[src/rtl/debnc_scan_ctrl.sv]
// debnc_scan_ctrl: multi-channel switch debouncer.
// One shared tick generator paces every channel's debounce FSM; accepted
// edges are parked in a per-channel pending store and serialised through a
// round-robin arbiter onto a single valid/ready event port.
// Optional build macro: DEBNC_EARLY_EN selects the early (leading-edge)
// scheme, where a level change is reported immediately and the following
// N_TICKS ticks act as a lock-out. Without it the level is only accepted
// after N_TICKS consecutive stable ticks.
module debnc_scan_ctrl #(
  parameter int N_SW     = 4,
  parameter int TICK_DIV = 100000,
  parameter int N_TICKS  = 10
) (
  input  logic                    clk,
  input  logic                    rst,
  input  logic [N_SW-1:0]         sw,
  output logic [N_SW-1:0]         db_level,
  output logic                    evt_valid,
  input  logic                    evt_ready,
  output logic [$clog2(N_SW)-1:0] evt_ch,
  output logic                    evt_rise,
  output logic                    evt_ovf
);

  localparam int CH_W  = $clog2(N_SW);
  localparam int TCK_W = $clog2(TICK_DIV);
  localparam int CNT_W = $clog2(N_TICKS + 1);

  typedef enum logic [1:0] {ZERO, WAIT1, ONE, WAIT0} db_state_e;

  logic [N_SW-1:0]  sync_a;
  logic [N_SW-1:0]  sync_b;
  logic [TCK_W-1:0] tick_cnt;
  logic             tick;

  db_state_e        state_q [N_SW];
  db_state_e        state_d [N_SW];
  logic [CNT_W-1:0] cnt_q   [N_SW];
  logic [CNT_W-1:0] cnt_d   [N_SW];

  logic [N_SW-1:0]  level_d;
  logic [N_SW-1:0]  edge_set;
  logic [N_SW-1:0]  edge_pol;

  logic [N_SW-1:0]  pend;
  logic [N_SW-1:0]  pol;
  logic [CH_W-1:0]  rr_ptr;

  logic             load;
  logic             found;
  logic [CH_W-1:0]  grant;
  logic [CH_W-1:0]  idx;
  logic [N_SW-1:0]  grant_oh;

  // Two-flop synchroniser per raw switch bit; the FSMs only ever see sync_b.
  always_ff @(posedge clk or posedge rst) begin
    if (rst) begin
      sync_a <= '0;
      sync_b <= '0;
    end else begin
      sync_a <= sw;
      sync_b <= sync_a;
    end
  end

  // Shared tick prescaler: wraps at TICK_DIV-1, tick is high for that one count.
  assign tick = (tick_cnt == TCK_W'(TICK_DIV - 1));

  always_ff @(posedge clk or posedge rst) begin
    if (rst) begin
      tick_cnt <= '0;
    end else if (tick) begin
      tick_cnt <= '0;
    end else begin
      tick_cnt <= tick_cnt + TCK_W'(1);
    end
  end

  // Debounce FSM state and stability down-counter for every channel.
  always_ff @(posedge clk or posedge rst) begin
    if (rst) begin
      for (int i = 0; i < N_SW; i++) begin
        state_q[i] <= ZERO;
        cnt_q[i]   <= '0;
      end
    end else begin
      for (int i = 0; i < N_SW; i++) begin
        state_q[i] <= state_d[i];
        cnt_q[i]   <= cnt_d[i];
      end
    end
  end

  // Next-state logic: start a stability window on a level change, count ticks.
  always_comb begin
    for (int i = 0; i < N_SW; i++) begin
      state_d[i] = state_q[i];
      cnt_d[i]   = cnt_q[i];
`ifdef DEBNC_EARLY_EN
      unique case (state_q[i])
        ZERO: begin
          if (sync_b[i]) begin
            state_d[i] = WAIT1;
            cnt_d[i]   = CNT_W'(N_TICKS);
          end
        end
        WAIT1: begin
          if (tick) begin
            cnt_d[i] = cnt_q[i] - CNT_W'(1);
            if (cnt_q[i] == CNT_W'(1)) state_d[i] = ONE;
          end
        end
        ONE: begin
          if (!sync_b[i]) begin
            state_d[i] = WAIT0;
            cnt_d[i]   = CNT_W'(N_TICKS);
          end
        end
        WAIT0: begin
          if (tick) begin
            cnt_d[i] = cnt_q[i] - CNT_W'(1);
            if (cnt_q[i] == CNT_W'(1)) state_d[i] = ZERO;
          end
        end
        default: state_d[i] = ZERO;
      endcase
`else
      unique case (state_q[i])
        ZERO: begin
          if (sync_b[i]) begin
            state_d[i] = WAIT1;
            cnt_d[i]   = CNT_W'(N_TICKS);
          end
        end
        WAIT1: begin
          if (!sync_b[i]) begin
            state_d[i] = ZERO;
          end else if (tick) begin
            cnt_d[i] = cnt_q[i] - CNT_W'(1);
            if (cnt_q[i] == CNT_W'(1)) state_d[i] = ONE;
          end
        end
        ONE: begin
          if (!sync_b[i]) begin
            state_d[i] = WAIT0;
            cnt_d[i]   = CNT_W'(N_TICKS);
          end
        end
        WAIT0: begin
          if (sync_b[i]) begin
            state_d[i] = ONE;
          end else if (tick) begin
            cnt_d[i] = cnt_q[i] - CNT_W'(1);
            if (cnt_q[i] == CNT_W'(1)) state_d[i] = ZERO;
          end
        end
        default: state_d[i] = ZERO;
      endcase
`endif
    end
  end

  // Output decode: debounced level of the next state and accepted-edge strobes.
  always_comb begin
    level_d  = '0;
    edge_set = '0;
    edge_pol = '0;
    for (int i = 0; i < N_SW; i++) begin
`ifdef DEBNC_EARLY_EN
      level_d[i] = (state_d[i] == WAIT1) || (state_d[i] == ONE);
      if (state_q[i] == ZERO && state_d[i] == WAIT1) begin
        edge_set[i] = 1'b1;
        edge_pol[i] = 1'b1;
      end
      if (state_q[i] == ONE && state_d[i] == WAIT0) begin
        edge_set[i] = 1'b1;
        edge_pol[i] = 1'b0;
      end
`else
      level_d[i] = (state_d[i] == ONE) || (state_d[i] == WAIT0);
      if (state_q[i] == WAIT1 && state_d[i] == ONE) begin
        edge_set[i] = 1'b1;
        edge_pol[i] = 1'b1;
      end
      if (state_q[i] == WAIT0 && state_d[i] == ZERO) begin
        edge_set[i] = 1'b1;
        edge_pol[i] = 1'b0;
      end
`endif
    end
  end

  // Registered debounced level, aligned with the FSM state register.
  always_ff @(posedge clk or posedge rst) begin
    if (rst) begin
      db_level <= '0;
    end else begin
      db_level <= level_d;
    end
  end

  // Round-robin search for the next pending channel, starting after rr_ptr.
  always_comb begin
    load     = !evt_valid || evt_ready;
    found    = 1'b0;
    grant    = '0;
    idx      = '0;
    grant_oh = '0;
    if (load) begin
      for (int k = 0; k < N_SW; k++) begin
        idx = CH_W'((int'(rr_ptr) + 1 + k) % N_SW);
        if (!found && pend[idx]) begin
          found = 1'b1;
          grant = idx;
        end
      end
    end
    if (found) grant_oh[grant] = 1'b1;
  end

  // Pending store: a new edge always wins over a same-cycle grant; an edge
  // landing on a still-pending, ungranted channel raises the sticky overflow.
  always_ff @(posedge clk or posedge rst) begin
    if (rst) begin
      pend    <= '0;
      pol     <= '0;
      evt_ovf <= 1'b0;
    end else begin
      for (int i = 0; i < N_SW; i++) begin
        if (edge_set[i]) begin
          pend[i] <= 1'b1;
          pol[i]  <= edge_pol[i];
        end else if (grant_oh[i]) begin
          pend[i] <= 1'b0;
        end
      end
      if (|(edge_set & pend & ~grant_oh)) evt_ovf <= 1'b1;
    end
  end

  // Event output register: reloads when empty or on a handshake, else holds.
  always_ff @(posedge clk or posedge rst) begin
    if (rst) begin
      evt_valid <= 1'b0;
      evt_ch    <= '0;
      evt_rise  <= 1'b0;
      rr_ptr    <= CH_W'(N_SW - 1);
    end else if (load) begin
      if (found) begin
        evt_valid <= 1'b1;
        evt_ch    <= grant;
        evt_rise  <= pol[grant];
        rr_ptr    <= grant;
      end else begin
        evt_valid <= 1'b0;
      end
    end
  end

endmodule

[config.mk]
export PLATFORM = ihp-sg13g2
export DESIGN_NAME = debnc_scan_ctrl
export DESIGN_NICKNAME = d
export VERILOG_FILES = /design/src/rtl/debnc_scan_ctrl.sv
export SDC_FILE = /design/constraint.sdc
export NUM_CORES = 1
export LEC_CHECK = 0
export BUFFER_PORTS_ARGS = -buffer_cell sg13g2_buf_2
export CAP_MARGIN = 20
export CORE_MARGIN = 24
export CORE_UTILIZATION = 50
export CTS_CLUSTER_DIAMETER = 200
export DETAILED_ROUTE_END_ITERATION = 7
export GPL_ROUTABILITY_DRIVEN = 0
export PLACE_DENSITY_LB_ADDON = 0.25
export SLEW_MARGIN = 10
export SYNTH_ARGS = -nofsm -noshare
export SYNTH_HDL_FRONTEND = slang
export SYNTH_SLANG_ARGS = --single-unit
export TNS_END_PERCENT = 10
[constraint.sdc]
create_clock -name clk -period 3 [get_ports clk]
set_clock_uncertainty 0.1 [all_clocks]
set_input_delay 0.6 -clock clk [delete_from_list [all_inputs] [get_ports clk]]
set_output_delay 0.6 -clock clk [all_outputs]
set_load 0.1 [all_outputs]
; ---- After elaboration in Yosys (flattened, before gate mapping)
; Cells that the tools add are included.
[classes]
n_addsub = 9
n_lt_le_gt_ge = 6
n_eq_ne = 41
n_mux = 108
bitwise_logic = 3
reduce_logical = 39
[ops]
columns = op, n
row1 = two-way mux 4 bit, 21
row2 = two-way mux 2 bit, 37
row3 = case mux 4 bit (4 select lines), 4
row4 = two-way mux 1 bit, 35
row5 = "== test 2 bit, second input constant", 16
row6 = "!= test 2 bit, second input constant", 16
row7 = case mux 2 bit (4 select lines), 4
row8 = "adder 17 x 1 -> 17 bit, second input constant", 1
row9 = "== test 17 bit, second input constant", 1
row10 = two-way mux 17 bit, 1
row11 = "== test 4 x 1 -> 1 bit, second input constant", 4
row12 = logical NOT 2 bit, 8
row13 = AND reduction 4 bit, 4
row14 = "subtractor 4 x 1 -> 4 bit, second input constant", 4
row15 = "less-than comparator 2 x 3 -> 1 bit, second input constant", 5
row16 = logical AND 1 bit, 12
row17 = binary-select mux 1 bit (select 2 bit), 5
row18 = bitwise AND 4 bit, 2
row19 = "== test 2 x 1 -> 1 bit, second input constant", 4
row20 = nonzero test 2 bit, 4
row21 = "adder 2 bit, second input constant", 3
row22 = logical OR 1 bit, 5
row23 = logical NOT 1 bit, 4
row24 = NOT 4 bit, 1
row25 = 5 further kinds, 5
[totals]
register_bits = 68
input_bits = 7
output_inout_bits = 9

; ---- Depth between registers and ports, before layout
; Gate-level depths: netlist of run 1.
[logic_depth]
depth_word = 25
ltp_mapped = 9
depth_no_buf = 6

; ---- Worst setup path before layout of run 1
; No wires, ideal clock.
[synth_path]
kind = input -> register
start = input evt_ready
end = register evt_ovf
setup_time_ps = 135
arrival_ps = 1405
required_ps = 2765
setup_slack_ps = 1360
stages = 6
n_path_buf = 0
cell_sequence = nand2b_1 -> nand2b_1 -> nor4_1 -> nand2b_1 -> a21oi_1 -> nand4_1
[synth_between]
elab_chain_len = 10
[synth_lines]
columns = item, line
row1 = "start, declared", 19  ; input logic evt_ready,
row2 = logical OR 1 bit *, 204  ; load = !evt_valid || evt_ready;
row3 = two-way mux 2 bit, 209  ; if (load) begin
row4 = less-than comparator 2 x 3 -> 1 bit (implied by the code) / >= comparator 2 x 1 -> 1 bit (equally long branches), 218  ; if (found) grant_oh[grant] = 1'b1;
row5 = logical AND 1 bit (implied by the code), 218
row6 = two-way mux 1 bit (implied by the code), 218
row7 = demux 1 bit (select 2 bit), 218
row8 = two-way mux 4 bit *, 218
row9 = NOT 4 bit *, 237  ; if (|(edge_set & pend & ~grant_oh)) evt_ovf <= 1'b1;
row10 = bitwise AND 4 bit *, 237
row11 = OR reduction 4 bit *, 237
row12 = "end signal, assigned", 227  ; evt_ovf <= 1'b0;
row13 = "end signal, assigned", 237
row14 = "end, declared", 22  ; output logic evt_ovf
; Mark *: on every way between the ends. The rest lies on a longest branch, timed or not.
; A chain may end at the register's enable or synchronous reset.

; ---- Final worst setup path of run 1
[layout_path]
start = register tick_cnt[10]
end = register cnt_q[7] in the netlist's numbering
[layout_between]
elab_chain_len = 4
[layout_lines]
columns = item, line
row1 = "start, declared", 33  ; logic [TCK_W-1:0] tick_cnt;
row2 = "start signal, assigned", 75  ; tick_cnt <= tick_cnt + TCK_W'(1);
row3 = == test 17 bit *, 67  ; assign tick = (tick_cnt == TCK_W'(TICK_DIV - 1));
row4 = two-way mux 4 bit *, --
row5 = "two-way mux 4 bit, on equally long branches", --
row6 = case mux 4 bit (4 select lines) *, --
row7 = "end signal, assigned by index", 89  ; cnt_q[i] <= cnt_d[i];
row8 = "end, declared", 38  ; logic [CNT_W-1:0] cnt_q [N_SW];
; Mark *: on every way between the ends. The rest lies on a longest branch, timed or not. The select of a mux whose other input is x is not followed.

==> impl_metrics.env, run 1 <==
export IMPL_outcome="finished, violations left"
export IMPL_violations="fanout limit"
export IMPL_syn2layout_area_growth_pct=10.3
export IMPL_worst_slew_pin_transition_ps=364
export IMPL_power_density_mw_per_mm2=323
export IMPL_wl_metal3_mm=3.40
export IMPL_start_util_pct=51.3
export IMPL_slew_viol_final=0
export IMPL_ys_ff_latch=64
export IMPL_gr_total_overflow=0
export IMPL_hold_violations=0
export IMPL_vias=2133
export IMPL_routedWlPerCell_um=23.5
export IMPL_nFillCells=563
export IMPL_p_total_mw=1.95
export IMPL_drv_fanout=1
export IMPL_cts_setup_buffers=0
export IMPL_achievable_frequency_mhz=574
export IMPL_clkTransAtPathRegs_ps=30
export IMPL_critPathKind="reg -> reg"
export IMPL_syn_nets=301
export IMPL_synthDistinctLibCells=31
export IMPL_crit_family="simple AND/OR/NAND/NOR gates"
export IMPL_crit_buf_inv=2
export IMPL_peakVddDrop_mv=3.65
export IMPL_drcViolationCount=0
export IMPL_worstPathRequired_ps=3110
export IMPL_period_minus_slack_ps=1740
export IMPL_cp_start_kind="flip-flop"
export IMPL_worstPathArrival_ps=1850
export IMPL_final_net_count=341
export IMPL_port_buffers=15
export IMPL_drive_gt1_share_pct=11.1
export IMPL_final_antenna_net_count=0
export IMPL_ioPinCount=16
export IMPL_avgSynthCellArea_um2=18.6
export IMPL_cpMostUsedCell="buf_1"
export IMPL_coreArea_mm2=0.0107
export IMPL_first_global_vias=2207
export IMPL_wl_metal4_um=79
export IMPL_clk_latency_ps=340
export IMPL_setup_violations=0
export IMPL_grt_pass1_wl_mm=13.3
export IMPL_rows=27
export IMPL_numCtsBuffers=17
export IMPL_cts_buffer_depth=2
export IMPL_tritoncts="built"
export IMPL_syn_inst=294
export IMPL_grtUsageTotal_pct=4.98
export IMPL_via_per_inst=6.42
export IMPL_grt_max_degree=17
export IMPL_ctsResizeCount=0
export IMPL_die_x_um=153
export IMPL_cts_max_level=4
export IMPL_min_path_type="reg -> reg"
export IMPL_hpwl_mm=5.84
export IMPL_syn_area_mm2=0.00548
export IMPL_end_kind="flip-flop"
export IMPL_diodes=0
export IMPL_slew_headroom_pct=85.5
export IMPL_cpPeakStageDelay_ps=230
export IMPL_antenna_found_initial=0
export IMPL_postCtsHoldBufs=0
export IMPL_seq_area_frac_synth_pct=57.3
export IMPL_tns_ps=0
export IMPL_routed_wl_mm=7.81
export IMPL_cp_max_fo=8
export IMPL_ys_warn_count=1
export IMPL_drv_cap=0
export IMPL_dr_first_iter_drc_count=147
export IMPL_cts_root_buf="buf_4"
export IMPL_cp_slowest_cell="dfrbpq_1"
export IMPL_first_pass_iters=4
export IMPL_p_leak_nw=324
export IMPL_taps=0
export IMPL_final_util_pct=56.5
export IMPL_rsz0062_at_grt="false"
export IMPL_cp_cell_sequence="nor2b_1, nand4_1, or3_1, buf_1, buf_1, nor4_1, o21ai_1, a22oi_1"
export IMPL_drt_metal2_wl_mm=4.33
export IMPL_fin_crit_sh_pct=58.0
export IMPL_chipHeight_um=153
export IMPL_cts_sinks=64
export IMPL_die_area_mm2=0.0233
## worst paths after layout
check,to,start,cells past startpoint,slack [ps]
worst max-delay path,cnt_q[7],tick_cnt[10],8,1260
worst min-delay path,sync_b[3],sync_a[3],0,90
worst max register to register,cnt_q[7],tick_cnt[10],8,1260
worst min register to register,sync_b[3],sync_a[3],0,90
max in group asynchronous,cnt_q[2],rst,5,1640
min in group asynchronous,tick_cnt[4],rst,2,450
## cells in the final DEF (no fill, tap or decap), types with 2 or more instances in the layout
cell / netlist / routed
nand3b_1: 2 / 2
nor4_1: 8 / 8
nand3_1: 5 / 5
a21oi_1: 17 / 17
buf_1: 5 / 13
mux2_1: 15 / 15
nor3_1: 8 / 8
a22oi_1: 6 / 6
a21o_1: 8 / 8
inv_1: 16 / 16
xor2_1: 6 / 6
o21ai_1: 23 / 23
and3_1: 2 / 2
and2_1: 9 / 9
buf_8: 0 / 16
nand2_1: 23 / 23
nor2b_1: 7 / 7
nor2_1: 19 / 19
or3_1: 4 / 4
or4_1: 4 / 4
dfrbpq_1: 64 / 64
buf_2: 2 / 16
or2_1: 2 / 2
nand4_1: 9 / 9
xnor2_1: 15 / 15
nand2b_1: 9 / 9
## power breakdown
part           switching, mW  internal, mW
Combinational         0.0918        0.0391
Sequential            0.0181          1.17
Clock                  0.228         0.401
Total                  0.338          1.61
## worst register-to-register path, delay by kind of cell (launching register included)
family / cells / stage delay (ps)
flops: 1 / 230
buf+inv: 2 / 320
compound gates: 2 / 180
simple gates: 4 / 780
## routing by layer
layer	part of all wire [%]	track usage, %	up-vias
Metal1	-	-	1151
Metal2	55	12.7	951
Metal3	44	7.78	31
Metal4	1.0	0	0
Metal5	0	0	-
## final cells by class
cell class | count | area [um^2] | share of cell area (%)
Sequential cell | 64 | 3140 | 51.9
Clock buffer | 17 | 392 | 6.49
Multi-Input combinational cell | 205 | 2180 | 36.1
Inverter | 17 | 94.3 | 1.56
Timing Repair Buffer | 29 | 240 | 3.97
## through the flow
| step | instances | setup slack [ps] | hold slack (ps) | cell area [um^2] |
|---|---|---|---|---|
| 3_3_place_gp | 315 | 1310 | 84.5 | 5650 |
| 6_report | 332 | 1260 | 93.0 | 6040 |
| 3_5_place_dp | 315 | 1290 | 86.7 | 5650 |
| 2_1_floorplan | 294 | 971 | 83.6 | 5480 |
| 4_1_cts | 332 | 1280 | 96.8 | 6040 |
| 5_1_grt | 332 | 1140 | 96.8 | 6040 |
## cells in the mapped netlist (all sizes together)
library cell | instances | area, um^2
and2 | 9 | 81.6
inv | 17 | 94.3
nand2 | 24 | 178
nor3 | 9 | 88.9
nor2b | 7 | 63.5
mux2 | 15 | 272
xnor2 | 15 | 218
nand4 | 9 | 98.0
a22oi | 6 | 65.1
or3 | 4 | 50.8
nor2 | 19 | 138
o21ai | 23 | 209
or4 | 4 | 58.1
buf | 8 | 68.9
and4 | 2 | 30.8
xor2 | 6 | 87.1
nand3 | 5 | 45.4
nand2b | 9 | 81.6
nor4 | 8 | 87.1
a21o | 8 | 102
or2 | 2 | 18.1
nand3b | 2 | 25.4
dfrbpq | 64 | 3140
a21oi | 17 | 154
and3 | 2 | 25.4
## flip-flops by register name, indices dropped and copies added (netlist names), 2 cells and up
| register | cells |
|---|---|
| sync_a | 4 |
| evt_ch | 2 |
| rr_ptr | 2 |
| pol | 4 |
| tick_cnt | 17 |
| pend | 4 |
| cnt_q | 16 |
| state_q | 7 |
| sync_b | 4 |
## cells by family (layout without fill, tap and decap cells)
group                  count (synthesis)  count (layout)  share of synthesized area (%)
multiplexers                          15              15                           4.97
flip-flops                            64              64                           57.3
AO/OA/AOI/OAI                         54              54                           9.67
AND/OR/NAND/NOR                      115             115                           19.6
buffers and inverters                 25              63                           2.98
XOR/XNOR                              21              21                           5.57
No activity file was read; power rests on OpenSTA's default activity.
==> inputs of run 2 (changes only) <==
--- a/config.mk
+++ b/config.mk
@@ -5,6 +5,7 @@
 export SDC_FILE = /design/constraint.sdc
 export NUM_CORES = 1
 export LEC_CHECK = 0
+export ABC_AREA = 1
 export BUFFER_PORTS_ARGS = -buffer_cell sg13g2_buf_2
 export CAP_MARGIN = 20
 export CORE_MARGIN = 24
==> constraint.sdc (replaced) <==
create_clock -name clk -period 1.8 [get_ports clk]
set_clock_uncertainty 0.1 [all_clocks]
set_input_delay 0.36 -clock clk [delete_from_list [all_inputs] [get_ports clk]]
set_output_delay 0.36 -clock clk [all_outputs]
set_load 0.1 [all_outputs]
==> run 2 against run 1 <==
Against the previous run:
- utilization increased by 3.8 points
- combinational power increased to 4.1 times the previous value
- sequential power increased by 79%
- fmax increased by 7.2%
- synthesized cell count increased by 15%
- critical endpoint is now tick_cnt[16]
- cell area increased by 1.9%
- the run still ends with fanout limit unresolved
- die area decreased by 0.66%
- sequential cell count unchanged
- clock power increased by 65%
- power increased by 90%
- cell count increased by 17%
- via count increased by 6.3%
==> impl_metrics.env, run 2 <==
export IMPL_outcome="finished, violations left"
export IMPL_violations="fanout limit"
export IMPL_synth_most_common_cell="dfrbpq_1"
export IMPL_reg_top3="tick_cnt (17), cnt_q (16), state_q (7)"
export IMPL_cts_setup_buffers=0
export IMPL_multi_input_area_mm2=0.00196
export IMPL_tns_ps=0
export IMPL_drcViolationCount=0
export IMPL_end_kind="flip-flop"
export IMPL_cpPeakStageDelay_ps=210
export IMPL_ys_ff_latch=64
export IMPL_power_density_mw_per_mm2=603
export IMPL_period_minus_slack_ps=1620
export IMPL_clkTransAtPathRegs_ps=30
export IMPL_fin_crit_sh_pct=90.2
export IMPL_grtUsageTotal_pct=4.83
export IMPL_crit_family="simple AND/OR/NAND/NOR gates"
export IMPL_die_area_mm2=0.0231
export IMPL_worstPathRequired_ps=1910
export IMPL_taps=0
export IMPL_setup_slack_ps=176
export IMPL_port_buffers=15
export IMPL_peakVddDrop_mv=5.53
export IMPL_cp_cell_sequence="nand2_2, nor3_2, nand4_1, nor3_2, nand4_1, nor3_2, nand3_1, nand2_1, nor2b_2"
export IMPL_largest_register_ffs=17
export IMPL_cp_start_kind="flip-flop"
export IMPL_slew_headroom_pct=90.7
export IMPL_rows=26
export IMPL_regArea_mm2=0.00314
export IMPL_achievable_frequency_mhz=616
export IMPL_final_net_count=398
export IMPL_yosysTopAreaCell="dfrbpq_1"
export IMPL_first_pass_iters=4
export IMPL_ys_warn_count=1
export IMPL_cts_buffer_depth=2
export IMPL_mostFrequentLayoutCells="dfrbpq_1 (64), inv_1 (56), nand2_1 (51), nor2_1 (29), o21ai_1 (24)"
export IMPL_nFillCells=539
export IMPL_via_per_inst=5.83
export IMPL_crit_buf_inv=0
export IMPL_dr_first_iter_drc_count=173
export IMPL_drv_fanout=1
export IMPL_setup_violations=0
export IMPL_start_util_pct=53.2
export IMPL_layout_commonest_cell="dfrbpq_1"
export IMPL_worstPathArrival_ps=1730
export IMPL_coreArea_mm2=0.0102
export IMPL_avgSynthCellArea_um2=16.1
export IMPL_drive_gt1_share_pct=11.3
export IMPL_min_path_type="reg -> reg"
export IMPL_syn_nets=344
export IMPL_cpMostUsedCell="nor3_2"
export IMPL_drv_cap=0
export IMPL_final_antenna_net_count=0
export IMPL_die_x_um=152
export IMPL_clk_latency_ps=330
export IMPL_synth_area_top_cells="dfrbpq_1 (58%), nand2_1 (6.8%), inv_1 (5.6%)"
export IMPL_p_leak_nw=285
export IMPL_first_global_vias=2293
export IMPL_tritoncts="built"
export IMPL_final_util_pct=60.4
export IMPL_cp_max_fo=6
export IMPL_synth_ff_type="dfrbpq_1"
export IMPL_seq_area_frac_synth_pct=57.8
export IMPL_grt_max_degree=17
export IMPL_routed_wl_mm=7.62
export IMPL_numCtsBuffers=17
export IMPL_chipHeight_um=152
export IMPL_cts_sinks=64
export IMPL_hpwl_mm=5.80
export IMPL_grt_pass1_wl_mm=12.8
export IMPL_gr_total_overflow=0
export IMPL_syn_area_mm2=0.00542
export IMPL_syn_inst=337
export IMPL_slew_viol_final=0
export IMPL_syn2layout_area_growth_pct=13.4
export IMPL_diodes=0
export IMPL_worst_slew_pin_transition_ps=233
export IMPL_ioPinCount=16
export IMPL_hold_violations=0
export IMPL_largest_register="tick_cnt"
export IMPL_critPathKind="reg -> reg"
export IMPL_p_total_mw=3.71
export IMPL_synthTopCellsByCount="dfrbpq_1 (64), inv_1 (56), nand2_1 (51), nor2_1 (32), o21ai_1 (24)"
export IMPL_synthDistinctLibCells=23
export IMPL_cts_root_buf="buf_4"
export IMPL_rsz0062_at_grt="true"
export IMPL_vias=2268
export IMPL_place_ws_ps=146
export IMPL_antenna_found_initial=0
export IMPL_cts_max_level=4
export IMPL_routedWlPerCell_um=19.6
export IMPL_yosysTopAreaCellShare_pct=57.8
export IMPL_cp_slowest_cell="dfrbpq_1"
## run 2: cell count changes in the layout (fill, tap and decap cells not counted), moves of 5 or more
cell,delta
a22oi_1,-6
buf_1,+5
nand3_1,+11
inv_1,+40
nor4_1,-6
nand2_1,+28
nor2_1,+10
mux2_1,-15
and2_1,-8
## run 2: final cells by class
cell class | count | area share [%]
repair buffers | 40 | 5.84
inverters | 56 | 4.96
flip-flops and latches | 64 | 51.0
multi-input cells | 212 | 31.9
clock buffers | 17 | 6.37
## run 2: cell families (layout without fill, tap and decap cells)
kind of cell	Yosys count	in the layout	share of synthesized area, %
AOI/OAI and AO/OA	47	47	8.13
DFF	64	64	57.8
buffers and inverters	61	113	6.32
and+or+nand+nor	150	150	23.7
xor gates and xnor gates	15	15	4.01
## run 2: power breakdown
group,switching [mW],internal (mW)
Combinational,0.366,0.176
Sequential,0.0549,2.07
Clock,0.368,0.667
## run 2: worst register-to-register path: stages (launching register included)
cell and delay, ps:
dfrbpq_1 210, nand2_2 90, nor3_2 170, nand4_1 190, nor3_2 110, nand4_1 160, nor3_2 200, nand3_1 140
nand2_1 50, nor2b_2 90
## run 2: per-layer routing
layer,routed length (um),GRT usage (%),up-vias
Metal3,3500,8.09,24
Metal1,-,-,1251
Metal5,9,0,-
Metal4,131,0,2
Metal2,3980,11.6,991
## run 2: path summary, 6_finish.rpt
kind	startpoint	to	slack, ps	cells after the start
setup / recovery	tick_cnt[0]	tick_cnt[16]	180	9
hold / removal	sync_a[0]	sync_b[0]	90	0
setup reg to reg	tick_cnt[0]	tick_cnt[16]	180	9
hold reg to reg	sync_a[0]	sync_b[0]	90	0
max in group asynchronous	rst	cnt_q[7]	960	4
min in group asynchronous	rst	tick_cnt[10]	300	3
## run 2: repair_timing
item / CTS / global route
hold endpoints to repair: 0 / 4
hold buffers: 0 / 4
resized for setup: 0 / 6
setup endpoints to repair: 0 / 6
## run 2: metrics by stage
| step | hold slack (ps) | std cells | cell area (um^2) |
|---|---|---|---|
| detailed placement | 87.0 | 368 | 5680 |
| global placement | 84.8 | 368 | 5680 |
| global route | 105 | 389 | 6150 |
| floorplan | 83.6 | 337 | 5420 |
| finish | 93.8 | 389 | 6150 |
| CTS | 2.24 | 385 | 6070 |
==> inputs of run 3 (changes only) <==
==> constraint.sdc (replaced) <==
create_clock -name clk -period 1.8 [get_ports clk]
set_clock_uncertainty 0.1 [all_clocks]
set_input_delay 0.09 -clock clk [delete_from_list [all_inputs] [get_ports clk]]
set_output_delay 0.09 -clock clk [all_outputs]
set_load 0.1 [all_outputs]
==> run 3 against run 2 <==
Against the previous run:
- the flow finishes with violations (hold timing, fanout limit)
- largest cell class unchanged
- global-route usage is essentially flat
- sequential power about the same
- routed wire length up 2.9%
==> impl_metrics.env, run 3 (same netlist as run 2, synthesis figures left out) <==
export IMPL_numCtsBuffers=17
export IMPL_nFillCells=537
export IMPL_syn2layout_area_growth_pct=13.9
export IMPL_final_net_count=401
export IMPL_cts_buffer_depth=2
export IMPL_grtUsageTotal_pct=4.87
export IMPL_coreArea_mm2=0.0102
export IMPL_routedWlPerCell_um=20.0
export IMPL_cts_max_level=4
export IMPL_p_sw_share_pct=21.4
export IMPL_largest_register="tick_cnt"
export IMPL_chipHeight_um=152
export IMPL_place_ws_ps=166
export IMPL_worstPathRequired_ps=1920
export IMPL_tritoncts="built"
export IMPL_place_inst=365
export IMPL_slew_headroom_pct=91.3
export IMPL_drv_fanout=1
export IMPL_drv_cap=0
export IMPL_drcViolationCount=0
export IMPL_hold_ws_ps=-1.99
export IMPL_worst_slew_pin_transition_ps=219
export IMPL_rows=26
export IMPL_power_density_mw_per_mm2=601
export IMPL_clkTransAtPathRegs_ps=30
export IMPL_cts_root_buf="buf_4"
export IMPL_peakVddDrop_mv=9.85
export IMPL_p_total_mw=3.71
export IMPL_dr_first_iter_drc_count=145
export IMPL_cp_start_kind="flip-flop"
export IMPL_final_antenna_net_count=0
export IMPL_drive_gt1_share_pct=10.7
export IMPL_worstPathArrival_ps=1790
export IMPL_fin_crit_sh_pct=93.2
export IMPL_power_frac_seq_pct=57.3
export IMPL_outcome="finished, violations left"
export IMPL_postLayoutCellArea_mm2=0.00617
export IMPL_regArea_mm2=0.00314
export IMPL_antenna_found_initial=0
export IMPL_layout_commonest_cell="dfrbpq_1"
export IMPL_die_x_um=152
export IMPL_diodes=0
export IMPL_min_path_type="in -> async"
export IMPL_first_global_vias=2272
export IMPL_gr_total_overflow=0
export IMPL_combPwrFrac_pct=14.6
export IMPL_achievable_frequency_mhz=596
export IMPL_ioPinCount=16
export IMPL_end_kind="flip-flop"
export IMPL_violations="hold timing, fanout limit"
export IMPL_period_minus_slack_ps=1680
export IMPL_die_area_mm2=0.0231
export IMPL_setup_slack_ps=122
export IMPL_power_switching_mw=0.793
export IMPL_p_clk_share_pct=28.1
export IMPL_p_leak_nw=283
export IMPL_largest_register_ffs=17
export IMPL_first_pass_iters=4
export IMPL_setup_violations=0
export IMPL_rsz0062_at_grt="true"
export IMPL_grt_pass1_wl_mm=12.8
export IMPL_hpwl_mm=5.74
export IMPL_multi_input_area_mm2=0.00195
export IMPL_intPower_mw=2.92
export IMPL_dpl_instance_area_mm2=0.00566
export IMPL_reg_top3="tick_cnt (17), cnt_q (16), state_q (7)"
export IMPL_taps=0
export IMPL_critPathKind="reg -> reg"
export IMPL_final_cells=392
export IMPL_via_per_inst=5.85
export IMPL_slew_viol_final=0
export IMPL_clk_latency_ps=330
export IMPL_grt_max_degree=17
export IMPL_cts_sinks=64
export IMPL_start_util_pct=53.2
export IMPL_vias=2295
export IMPL_hold_violations=3
export IMPL_cp_max_fo=6
export IMPL_port_buffers=15
export IMPL_routed_wl_mm=7.85
export IMPL_mostFrequentLayoutCells="dfrbpq_1 (64), inv_1 (56), nand2_1 (51), nor2_1 (31), o21ai_1 (24)"
run 3: final cells by class:
| type | count | share of cell area, % |
|---|---|---|
| Sequential cell | 64 | 50.8 |
| Multi-Input combinational cell | 212 | 31.6 |
| Clock buffer | 17 | 6.35 |
| Timing Repair Buffer | 43 | 6.32 |
| Inverter | 56 | 4.94 |
run 3: timing repair:
action	in CTS	in global routing
gates resized for setup	0	3
setup endpoints to repair	0	3
hold buffers	5	0
setup buffers	0	5
hold endpoints to repair	5	0
run 3: final timing paths:
kind | startpoint | end | slack [ps] | cells after the start
max | tick_cnt[0] | tick_cnt[16] | 120 | 9
min | rst | tick_cnt[11] | -2 | 2
max reg2reg | tick_cnt[0] | tick_cnt[16] | 120 | 9
min reg2reg | sync_a[3] | sync_b[3] | 90 | 0
max in group asynchronous | rst | tick_cnt[16] | 1160 | 4
min in group clk | sync_a[3] | sync_b[3] | 90 | 0
run 3: per-stage QoR:
| stage | setup TNS (ps) | util (%) |
|---|---|---|
| finish | 0 | 60.6 |
| global route | -32.1 | 60.6 |
| CTS | 0 | 60.1 |
| detailed placement | 0 | 55.5 |
| global placement | 0 | 55.5 |
| floorplan | 0 | - |
run 3: power groups by stage:
stage | clock network, mW | registers (mW) | logic (mW)
after floorplan | 0 | 2.26 | 0.298
after global placement | 0 | 2.14 | 0.514
after detailed placement | 0 | 2.15 | 0.520
after CTS | 1.06 | 2.13 | 0.530
after global routing | 1.13 | 2.14 | 0.594
final | 1.04 | 2.13 | 0.542
run 3: metal layers:
metal | track usage (%) | vias up | wire length, um
Metal1 | - | 1249 | -
Metal2 | 12.0 | 1014 | 4220
Metal3 | 7.96 | 32 | 3490
Metal4 | 0 | 0 | 132
Metal5 | 0 | - | 0
run 3: worst max-delay path: stages (launching register included):
cell	delay, ps
dfrbpq_1	210
nand2_2	100
nor3_2	180
nand4_1	200
nor3_2	120
nand4_1	160
nor3_2	210
nand3_1	130
nand2_1	60
nor2b_2	90
